File: src/rtl/alu_seq.sv
// Button-driven sequential ALU: latches operand A, operand B and an opcode one
// enter strobe at a time, executes (iterative shift-add for MUL), then shows the result.
module alu_seq #(
    parameter int unsigned WIDTH = 8
) (
    input  logic               hz100,
    input  logic               reset,
    input  logic               enter,
    input  logic               clear,
    input  logic [WIDTH-1:0]   din,
    output logic [WIDTH-1:0]   a_q,
    output logic [WIDTH-1:0]   b_q,
    output logic [2:0]         op_q,
    output logic [2*WIDTH-1:0] result,
    output logic               carry,
    output logic               zero,
    output logic               busy,
    output logic               valid,
    output logic [2:0]         phase,
    output logic [15:0]        disp_val,
    output logic [3:0]         disp_en
);

    localparam int unsigned PW = 2 * WIDTH;
    localparam int unsigned CW = (WIDTH > 1) ? $clog2(WIDTH) : 1;

    localparam logic [2:0] OP_ADD  = 3'd0;
    localparam logic [2:0] OP_SUB  = 3'd1;
    localparam logic [2:0] OP_AND  = 3'd2;
    localparam logic [2:0] OP_OR   = 3'd3;
    localparam logic [2:0] OP_XOR  = 3'd4;
    localparam logic [2:0] OP_SHL1 = 3'd5;
    localparam logic [2:0] OP_MUL  = 3'd6;
    localparam logic [2:0] OP_PASS = 3'd7;

    typedef enum logic [2:0] {
        LOAD_A  = 3'd0,
        LOAD_B  = 3'd1,
        LOAD_OP = 3'd2,
        EXEC    = 3'd3,
        DONE    = 3'd4
    } state_t;

    state_t            state_q, state_d;
    logic [WIDTH-1:0]  a_d, b_d;
    logic [2:0]        op_d;
    logic [PW-1:0]     result_q, result_d;
    logic              carry_q, carry_d, zero_q, zero_d;
    logic [PW-1:0]     acc_q, acc_d, mcand_q, mcand_d;
    logic [WIDTH-1:0]  mplier_q, mplier_d;
    logic [CW-1:0]     cnt_q, cnt_d;

    logic [WIDTH:0]    add_w, sub_w;
    logic [WIDTH-1:0]  alu_r;
    logic              alu_c;
    logic [PW-1:0]     acc_next;

    // Single-cycle datapath for every opcode except MUL
    always_comb begin
        add_w = {1'b0, a_q} + {1'b0, b_q};
        sub_w = {1'b0, a_q} - {1'b0, b_q};
        alu_r = '0;
        alu_c = 1'b0;
        case (op_q)
            OP_ADD:  begin alu_r = add_w[WIDTH-1:0]; alu_c = add_w[WIDTH]; end
            OP_SUB:  begin alu_r = sub_w[WIDTH-1:0]; alu_c = sub_w[WIDTH]; end
            OP_AND:  alu_r = a_q & b_q;
            OP_OR:   alu_r = a_q | b_q;
            OP_XOR:  alu_r = a_q ^ b_q;
            OP_SHL1: begin alu_r = a_q << 1; alu_c = a_q[WIDTH-1]; end
            OP_PASS: alu_r = a_q;
            default: alu_r = '0;
        endcase
    end

    assign acc_next = acc_q + (mplier_q[0] ? mcand_q : '0);

    // Next-state and register updates; clear overrides everything else
    always_comb begin
        state_d  = state_q;
        a_d      = a_q;
        b_d      = b_q;
        op_d     = op_q;
        result_d = result_q;
        carry_d  = carry_q;
        zero_d   = zero_q;
        acc_d    = acc_q;
        mcand_d  = mcand_q;
        mplier_d = mplier_q;
        cnt_d    = cnt_q;
        if (clear) begin
            state_d  = LOAD_A;
            a_d      = '0;
            b_d      = '0;
            op_d     = '0;
            result_d = '0;
            carry_d  = 1'b0;
            zero_d   = 1'b0;
        end else begin
            case (state_q)
                LOAD_A: if (enter) begin
                    a_d     = din;
                    state_d = LOAD_B;
                end
                LOAD_B: if (enter) begin
                    b_d     = din;
                    state_d = LOAD_OP;
                end
                LOAD_OP: if (enter) begin
                    op_d     = din[2:0];
                    acc_d    = '0;
                    mcand_d  = PW'(a_q);
                    mplier_d = b_q;
                    cnt_d    = '0;
                    state_d  = EXEC;
                end
                EXEC: begin
                    if (op_q == OP_MUL) begin
                        // Product is only exposed once the last partial sum lands
                        if (cnt_q == CW'(WIDTH - 1)) begin
                            result_d = acc_next;
                            carry_d  = 1'b0;
                            zero_d   = (acc_next == '0);
                            state_d  = DONE;
                        end else begin
                            acc_d    = acc_next;
                            mcand_d  = mcand_q << 1;
                            mplier_d = mplier_q >> 1;
                            cnt_d    = cnt_q + CW'(1);
                        end
                    end else begin
                        result_d = PW'(alu_r);
                        carry_d  = alu_c;
                        zero_d   = (alu_r == '0);
                        state_d  = DONE;
                    end
                end
                DONE: if (enter) state_d = LOAD_A;
                default: state_d = LOAD_A;
            endcase
        end
    end

    always_ff @(posedge hz100 or posedge reset) begin
        if (reset) begin
            state_q  <= LOAD_A;
            a_q      <= '0;
            b_q      <= '0;
            op_q     <= '0;
            result_q <= '0;
            carry_q  <= 1'b0;
            zero_q   <= 1'b0;
            acc_q    <= '0;
            mcand_q  <= '0;
            mplier_q <= '0;
            cnt_q    <= '0;
        end else begin
            state_q  <= state_d;
            a_q      <= a_d;
            b_q      <= b_d;
            op_q     <= op_d;
            result_q <= result_d;
            carry_q  <= carry_d;
            zero_q   <= zero_d;
            acc_q    <= acc_d;
            mcand_q  <= mcand_d;
            mplier_q <= mplier_d;
            cnt_q    <= cnt_d;
        end
    end

    assign result = result_q;
    assign carry  = carry_q;
    assign zero   = zero_q;
    assign busy   = (state_q == EXEC);
    assign valid  = (state_q == DONE);
    assign phase  = state_q;

    // Seven-segment feed follows the current state
    always_comb begin
        disp_val = '0;
        disp_en  = 4'b0000;
        case (state_q)
            LOAD_A:  begin disp_val = 16'(din);            disp_en = 4'b0011; end
            LOAD_B:  begin disp_val = 16'({a_q, din});     disp_en = 4'b1111; end
            LOAD_OP: begin disp_val = 16'(din[2:0]);       disp_en = 4'b0001; end
            DONE:    begin disp_val = 16'(result_q);       disp_en = 4'b1111; end
            default: begin disp_val = '0;                  disp_en = 4'b0000; end
        endcase
    end

endmodule
File: config.mk
export PLATFORM = ihp-sg13g2
export DESIGN_NAME = alu_seq
export DESIGN_NICKNAME = d
export VERILOG_FILES = /design/src/rtl/alu_seq.sv
export SDC_FILE = /design/constraint.sdc
export NUM_CORES = 1
export LEC_CHECK = 0
export ABC_AREA = 1
export BUFFER_PORTS_ARGS = -buffer_cell sg13g2_buf_2
export CORE_MARGIN = 20
export CORE_UTILIZATION = 53
export CTS_CLUSTER_DIAMETER = 50
export DETAILED_ROUTE_END_ITERATION = 12
export GPL_ROUTABILITY_DRIVEN = 0
export PLACE_DENSITY = 0.83
export REMOVE_ABC_BUFFERS = 1
export SETUP_SLACK_MARGIN = 0.3
export SLEW_MARGIN = 20
export SYNTH_ARGS = -nofsm -noshare
export SYNTH_HDL_FRONTEND = slang
export SYNTH_SLANG_ARGS = --single-unit
File: constraint.sdc
create_clock -name hz100 -period 1.9 [get_ports hz100]
set_input_delay 0.19 -clock hz100 [delete_from_list [all_inputs] [get_ports hz100]]
set_output_delay 0.19 -clock hz100 [all_outputs]
set_load 0.03 [all_outputs]
**Yosys cells after proc, flatten, opt, wreduce, memory -nomap -nowiden**

Cells that the tools add are included.

- $mul: 0
- $lt $le $gt $ge: 0
- Eq/ne operators: 21
- Reductions and logical operators: 17
- Shifts and indexed selects: 0
- Muxes and demuxes: 48
- Bitwise logic cells: 4
- Add/sub/neg operators: 4
- Div/mod/pow operators: 0

Operators by type and width:

| cell | number |
|---|---|
| $mux W16 | 11 |
| $mux W8 | 8 |
| $pmux W16 S2 | 2 |
| $pmux W16 S4 | 1 |
| $pmux W8 S7 | 1 |
| $mux W3 | 12 |
| $eq A3 B3 Y1 const B | 6 |
| $add A16 B16 Y16 | 1 |
| $logic_not A16 Y1 | 1 |
| $pmux W8 S2 | 1 |
| $pmux W3 S5 | 1 |
| $eq A3 B2 Y1 const B | 4 |
| $ne A3 B3 Y1 const B | 4 |
| $pmux W4 S3 | 1 |
| $reduce_bool A2 Y1 | 6 |
| $reduce_and A5 Y1 | 2 |
| $add A8 B8 Y9 | 1 |
| $sub A8 B8 Y9 | 1 |
| $and A8 B8 Y8 | 1 |
| $logic_not A8 Y1 | 1 |
| $mux W1 | 8 |
| $or A8 B8 Y8 | 1 |
| $reduce_and A2 Y1 | 4 |
| $xor A8 B8 Y8 | 1 |
| other kinds (11) | 14 |

- Output and inout port bits: 62
- Bits in registers: 83
- Memories: 0
- Bits in writable memories: 0
- Input port bits: 12
- Memory bits (read-only): 0
- Word-level logic and storage cells: 105
- Latch bits: 0

**Depth between registers and ports, before layout**

Gate-level depths: netlist of run 1.

- Depth in word-level cells: 7
- Mapped depth: 25
- Gate-level depth less buffers: 24

**Worst setup path before layout of run 1**

Ideal clock, no wire load.

- Path type: register to register
- Start: reg mplier_q[0]
- End: reg zero_q (netlist: zero)
- Clock period less this slack: 1.859 ns
- Arrival: 1.742 ns
- Path buffers: 1
- Slack: 0.041 ns
- Library setup time: 0.117 ns
- Stages on the path, launching flop included: 25
- Path through: dfrbpq_1 -> buf_16 -> nand3_1 -> o21ai_1 -> nand2_2 -> nand2_2 -> nand2_2 -> nand2_2 -> nand2_2 -> nand3_1 -> nand3_1 -> nand2_1 -> xor2_1 -> nand2_2 -> nor2_2 -> nand2_2 -> nor2_2 -> nand2_1 -> nor2_2 -> nand2_2 -> nor2_2 -> nand2_2 -> nand2_2 -> nand2_2 -> nand2_2

- Word-level cells in the longest chain between the ends: 7

RTL lines:

| item | RTL line | text |
|---|---|---|
| start: declaration | 50 | `logic [WIDTH-1:0] mplier_q, mplier_d;` |
| start signal: assignment | 167 | `mplier_q <= mplier_d;` |
| $mux W16 | 76 | `assign acc_next = acc_q + (mplier_q[0] ? mcand_q : '0);` |
| $add A16 B16 Y16 | 76 |  |
| $logic_not A16 Y1 | 123 | `zero_d = (acc_next == '0);` |
| $mux W1 | 120 | `if (cnt_q == CW'(WIDTH - 1)) begin` |
| $mux W1 | 118 | `if (op_q == OP_MUL) begin` |
| $mux W1 | 100 | `case (state_q)` |
| $mux W1 | 91 | `if (clear) begin` |
| end signal: assignment | 164 | `zero_q <= zero_d;` |
| end: declaration | 48 | `logic carry_q, carry_d, zero_q, zero_d;` |

No other way between the ends. The select of a mux whose other input is x is not followed.
A chain may end at the register's enable or synchronous reset.

**Worst setup path in the final report of run 1**

Same ends and word-level chain as after synthesis.

==> metrics.txt, run 1 <==
die area=30070 sq um; Cell Rows=34; placed instance area=10520 sq um; hold buffer count at CTS=0; Sink Count=83; CP arrival=2210 ps; vias per cell=6.344; Num CTS Buffers=17; final worst path period share=104.4%; I/O Buffers=73; Tap Cells=0; largest area contributor in the netlist=dfrbpq_1; gr usage total=10.79%; worst path bufs/invs=1; Period minus WS final=1983 ps; clock-pin slew on the worst setup and hold paths=40 ps; vias in the first global route=5668; final worst slack=-83.22 ps; drt wl/cell=26.45 um; Syn Area/Cell=12.96 sq um; Startpoint Class=flip-flop; RSZ-0062 raised after global routing=true; Seq cells post-synth=83; die height=173.4 um; Setup Viol. Count Final=2; Routed WL=24970 um; crit-path cells=nand3_1 -> o21ai_1 -> nand2_2 -> nand2_2 -> nand2_2 -> nand2_2 -> nand2_2 -> nand3_1 -> nand3_1 -> buf_1 -> nand3_1 -> nand2_1 -> xnor2_1 -> nand2_2 -> nor2_2 -> nand2_2 -> nor2_2 -> nand2_2 -> nor2_2 -> nand2_2 -> nand2_2 -> nand2_2 -> nand2_2; Metal2 Routed Length=12130 um; Vias=5989; Power Density=468.8 nW/um^2; post-synthesis compound-gate area fraction=17.10%; count leader, synth=nand2_1; Static Leak=414.0 nW; combinational family with the most area after synthesis=simple AND/OR/NAND/NOR gates; Clk Latency, worst-skew pair=340 ps; slowest CP cell=dfrbpq_2; Synth top area share=43.11%; initial antenna violation count=0; XOR/XNOR Fraction of Synth Area=3.539%; CP Class=reg2reg; final hold violation count=0; Metal3 wire length=10270 um; Slew @ Worst Pin=397.1 ps; Place WS=-102.2 ps; CTS tree=done; status=complete, but fails checks; layout cell share with drive strength beyond 1=19.70%; simple-gate portion of the synthesized area=27.68%; I/O Pins=74; number of diodes=0; most used cell, CP=nand2_2; die width=173.4 um; Worst Hold Class=in2reg; total power after layout=0.005443 W; Crit. End Element=flip-flop; crit-path max cell delay=230 ps; First-pass DRT Iterations=4; nets@finish=945; grt ovf=0; CP delay by family, top=simple AND/OR/NAND/NOR gates; mux contribution to synthesized area=0%; max-capacitance violation count=0; Post-DRT Antenna Nets=0; Metal4 WL=2409 um; largest net degree at the start of global routing=17; Post-Syn Area=9433 sq um; synth top area cells=dfrbpq_1 43%, o21ai_1 12%, nand2_1 11%; Final Cell Area=11610 sq um; core area=17090 sq um; Layout Skew=5.330 ps; initial cell density of the core=55.20%; f_max=504.2 MHz; DP HPWL=18650 um; Area growth syn-to-layout=23.08%; fin. max-slew vios=0; ys flop type=dfrbpq_1; drt first-iter violations=551; cell count after synthesis=728; final hold slack=40.92 ps; VDD IR max=14.77 mV; max-slew headroom at the worst pin=84.16%; Remaining DRCs=0; max-fanout violation count=1; Clock Path Buffers=2; sequential cell area fraction in the yosys report=43.11%; critical path peak fanout=7; synth warn=1; Clk Tree Root Cell=buf_4; violated checks=max-fanout violations, negative setup slack; Required @ worst endpoint=2120 ps; first-pass GRT wire length=37310 um; Synth cell types=25; top cells by count, synth=141 x nand2_1, 122 x o21ai_1, 97 x inv_1, 83 x dfrbpq_1, 56 x nand3_1; htree depth=4
==> layout make-up <==
type	count	area (sq um)
Timing Repair Buffer	217	1804
Clock buffer	17	391.9
Multi-Input combinational cell	515	4699
Clock inverter	13	70.76
Fill cell	836	5478
Inverter	99	567.9
Sequential cell	83	4077
==> where the power goes <==
part | switching (W) | internal [W]
sequential | 0.000159 | 0.00275
clock | 0.000504 | 0.000656
combinational | 0.000880 | 0.000492
total | 0.00154 | 0.00390
==> cells by family after synthesis <==
| family | Yosys count |
|---|---|
| buffers and inverters | 130 |
| AOI/OAI and AO/OA | 174 |
| xor gates and xnor gates | 23 |
| DFF | 83 |
| and+or+nand+nor | 318 |
==> worst min-delay path, cell delays in order <==
cell	delay, ps
buf_2	70
nand3_1	50
o21ai_1	40
==> per-stage QoR <==
stage	TNS, ps	util, %	cells
2_1_floorplan	-76970	-	697
3_3_place_gp	0	61.56	863
3_5_place_dp	-160.1	61.56	863
4_1_cts	0	66.16	926
5_1_grt	-2232	67.94	944
6_report	-86.18	67.94	944
==> repair_timing <==
| action | 4_1_cts | 5_1_grt |
|---|---|---|
| pin swaps | 14 | 15 |
| setup buffers | 33 | 18 |
| setup endpoints to repair | 53 | 68 |
| gates resized for setup | 28 | 43 |
==> cells in the final DEF (no fill, tap or decap) <==
cell      instances
inv_4             3
buf_2            95
nor4_2            1
a21o_1            4
nor2b_1          10
nor3_1           13
inv_2             7
nand2_2          32
dfrbpq_2          6
nor2b_2           2
nand4_1           3
dfrbpq_1         77
xnor2_1          13
nand2b_2          1
inv_1           102
nor3_2            4
buf_8            19
nand2b_1         11
nor2_1           42
a21oi_1          34
or2_1             1
nand3_1          56
xor2_1           10
a22oi_1           5
a21oi_2           7
or3_1             1
nor4_1            4
o21ai_1         122
buf_1           118
nor2_2            7
a221oi_1          2
nand2_1         130
buf_4             2
==> layer usage <==
layer   track usage (%)  part of all wire (%)  up-vias
Metal1                -                     -     2861
Metal2            27.25                    49     2759
Metal3            16.03                    41      358
Metal4            1.164                   9.6       11
Metal5           0.1736                  0.62        -
==> state kept, by name, summed over array words and instances (netlist names) <==
name and flops:
zero 1, acc_q 16, op_q 3, result 16
mcand_q 16, carry 1, a_q 8, phase 3
cnt_q 3, mplier_q 8, b_q 8
==> final timing paths <==
| path | start | end | slack, ps | depth (start not counted) |
|---|---|---|---|---|
| setup / recovery | mplier_q[0] | zero | -80 | 23 |
| hold / removal | din[3] | b_q[3] | 40 | 3 |
| setup reg to reg | mplier_q[0] | zero | -80 | 23 |
| hold reg to reg | mcand_q[6] | mcand_q[6] | 290 | 2 |
| max in group asynchronous | reset | op_q[0] | 1170 | 4 |
| min in group asynchronous | reset | zero | 270 | 2 |
No activity file was read; power rests on OpenSTA's default activity.
==> run 2: changes to the inputs <==
- CORE_MARGIN: 20 -> 24
==> run 2 against run 1 <==
Against the previous run: the flow still finishes with violations (max-fanout violations, negative setup slack); die area increased by 9.4%; fmax increased by 1.3%; non-clock buffer count decreased by 18; critical path depth increased by 1; sequential share of layout area increased by 0.65 points; via count decreased by 1.5%; sequential power about the same; flip-flop and latch count unchanged; highest routed layer unchanged.
==> metrics.txt, run 2 (same netlist as run 1, synthesis figures left out) <==
initial antenna violation count=0; RSZ-0062 raised after global routing=true; status=complete, but fails checks; final worst path period share=103.1%; clock-pin slew on the worst setup and hold paths=40 ps; hold buffer count at CTS=0; first-pass GRT wire length=36910 um; Power Density=472.1 nW/um^2; Setup Viol. Count Final=3; Worst Hold Class=in2reg; number of diodes=0; fin. max-slew vios=0; First-pass DRT Iterations=4; Remaining DRCs=0; nets@finish=927; I/O Pins=74; final worst slack=-58.45 ps; Period minus WS final=1958 ps; Area growth syn-to-layout=20.83%; Clk Latency, worst-skew pair=340 ps; die height=181.4 um; gr usage total=9.666%; CP Class=reg2reg; FF-to-FF setup slack=-60 ps; Required @ worst endpoint=2120 ps; Final Cell Area=11400 sq um; Vias=5902; max-slew headroom at the worst pin=83.55%; Metal4 WL=2308 um; layout cell share with drive strength beyond 1=18.03%; Slew @ Worst Pin=412.4 ps; Tap Cells=0; max-capacitance violation count=0; vias in the first global route=5612; htree depth=4; CP arrival=2180 ps; Sink Count=83; commonest non-fill, non-tap cell in the layout=nand2_1; largest net degree at the start of global routing=17; die area=32910 sq um; CTS tree=done; placed instance area=10460 sq um; violated checks=max-fanout violations, negative setup slack; max-fanout violation count=1; most frequent cells in the layout=131 x nand2_1, 122 x o21ai_1, 106 x buf_1; initial cell density of the core=55.20%; post-route core utilization=66.70%; grt ovf=0; VDD IR max=23.30 mV; critical path peak fanout=7; drt wl/cell=26.58 um; die width=181.4 um; final hold violation count=0; Cell Rows=34; I/O Buffers=73; setup_tns=-81.40 ps; Static Leak=416.8 nW; Clock Path Buffers=2; Place WS=-144.4 ps; Num CTS Buffers=17; Clk Tree Root Cell=buf_4; drt first-iter violations=444; DP HPWL=18800 um; f_max=510.6 MHz; Layout Skew=4.415 ps; Routed WL=24620 um; fill cell count=886; Post-DRT Antenna Nets=0; Metal3 wire length=10330 um; Startpoint Class=flip-flop; Metal2 Routed Length=11900 um; vias per cell=6.374; Crit. End Element=flip-flop; core area=17090 sq um
run 2: changes by cell type in the layout (fill, tap and decap cells not counted), sizes merged:
cell  change
buf      -18
run 2: path summary, 6_finish.rpt:
check / from / endpoint / depth (start not counted)
max: mplier_q[0] / zero / 24
min: din[3] / b_q[3] / 3
max reg2reg: mplier_q[0] / zero / 24
min reg2reg: mcand_q[13] / mcand_q[13] / 2
max in group asynchronous: reset / acc_q[3] / 4
min in group asynchronous: reset / op_q[2] / 2
run 2: where the power goes:
group          internal [W]  total, W  switching [W]
clock              0.000656   0.00115       0.000497
sequential          0.00275   0.00291       0.000154
combinational      0.000467   0.00132       0.000855
total               0.00387   0.00538        0.00151
run 2: per-layer routing:
metal	part of all wire (%)	up-vias	global-route usage [%]
Metal3	42	371	14.35
Metal2	48	2693	24.51
Metal1	-	2827	-
Metal5	0.31	-	0
Metal4	9.4	11	1.079
run 2: worst max-delay path, stage by stage (launching register included):
cell and delay (ps):
dfrbpq_2 230, nand3_1 100, o21ai_1 160, nand2_2 70, nand2_2 50, nand2_2 60
nand2_2 50, nand2_2 50, nand3_1 60, buf_1 90, nand3_1 60, nand2_1 50
xor2_1 150, nand2_2 70, nor2_2 60, nand2_2 50, nor2_2 60, nand2_2 60
nor2_2 70, nand2_2 50, nor2_2 60, nand2_2 70, nand2_2 40, nand2_2 50
nand2_2 30
run 2: timing repair:
action                                  4_1_cts  5_1_grt
pin swaps                                    12       14
setup buffers                                20       20
endpoints found under the setup margin       34       63
gates resized for setup                      24       26
run 2: through the flow:
step                      instances  power (W)  hold slack [ps]
after detailed placement        856   0.004079            282.0
after floorplan                 697   0.003630            267.5
after global routing            926   0.005600            26.06
after CTS                       906   0.005290            25.26
final                           926   0.005381            42.22
after global placement          856   0.004020            278.2
run 2: final cells by class:
type	count	area (sq um)	share of cell area, %
Timing Repair Buffer	199	1662	14.58
Sequential cell	83	4077	35.77
Clock inverter	13	70.76	0.6208
Clock buffer	17	391.9	3.438
Multi-Input combinational cell	515	4641	40.72
Inverter	99	555.2	4.871
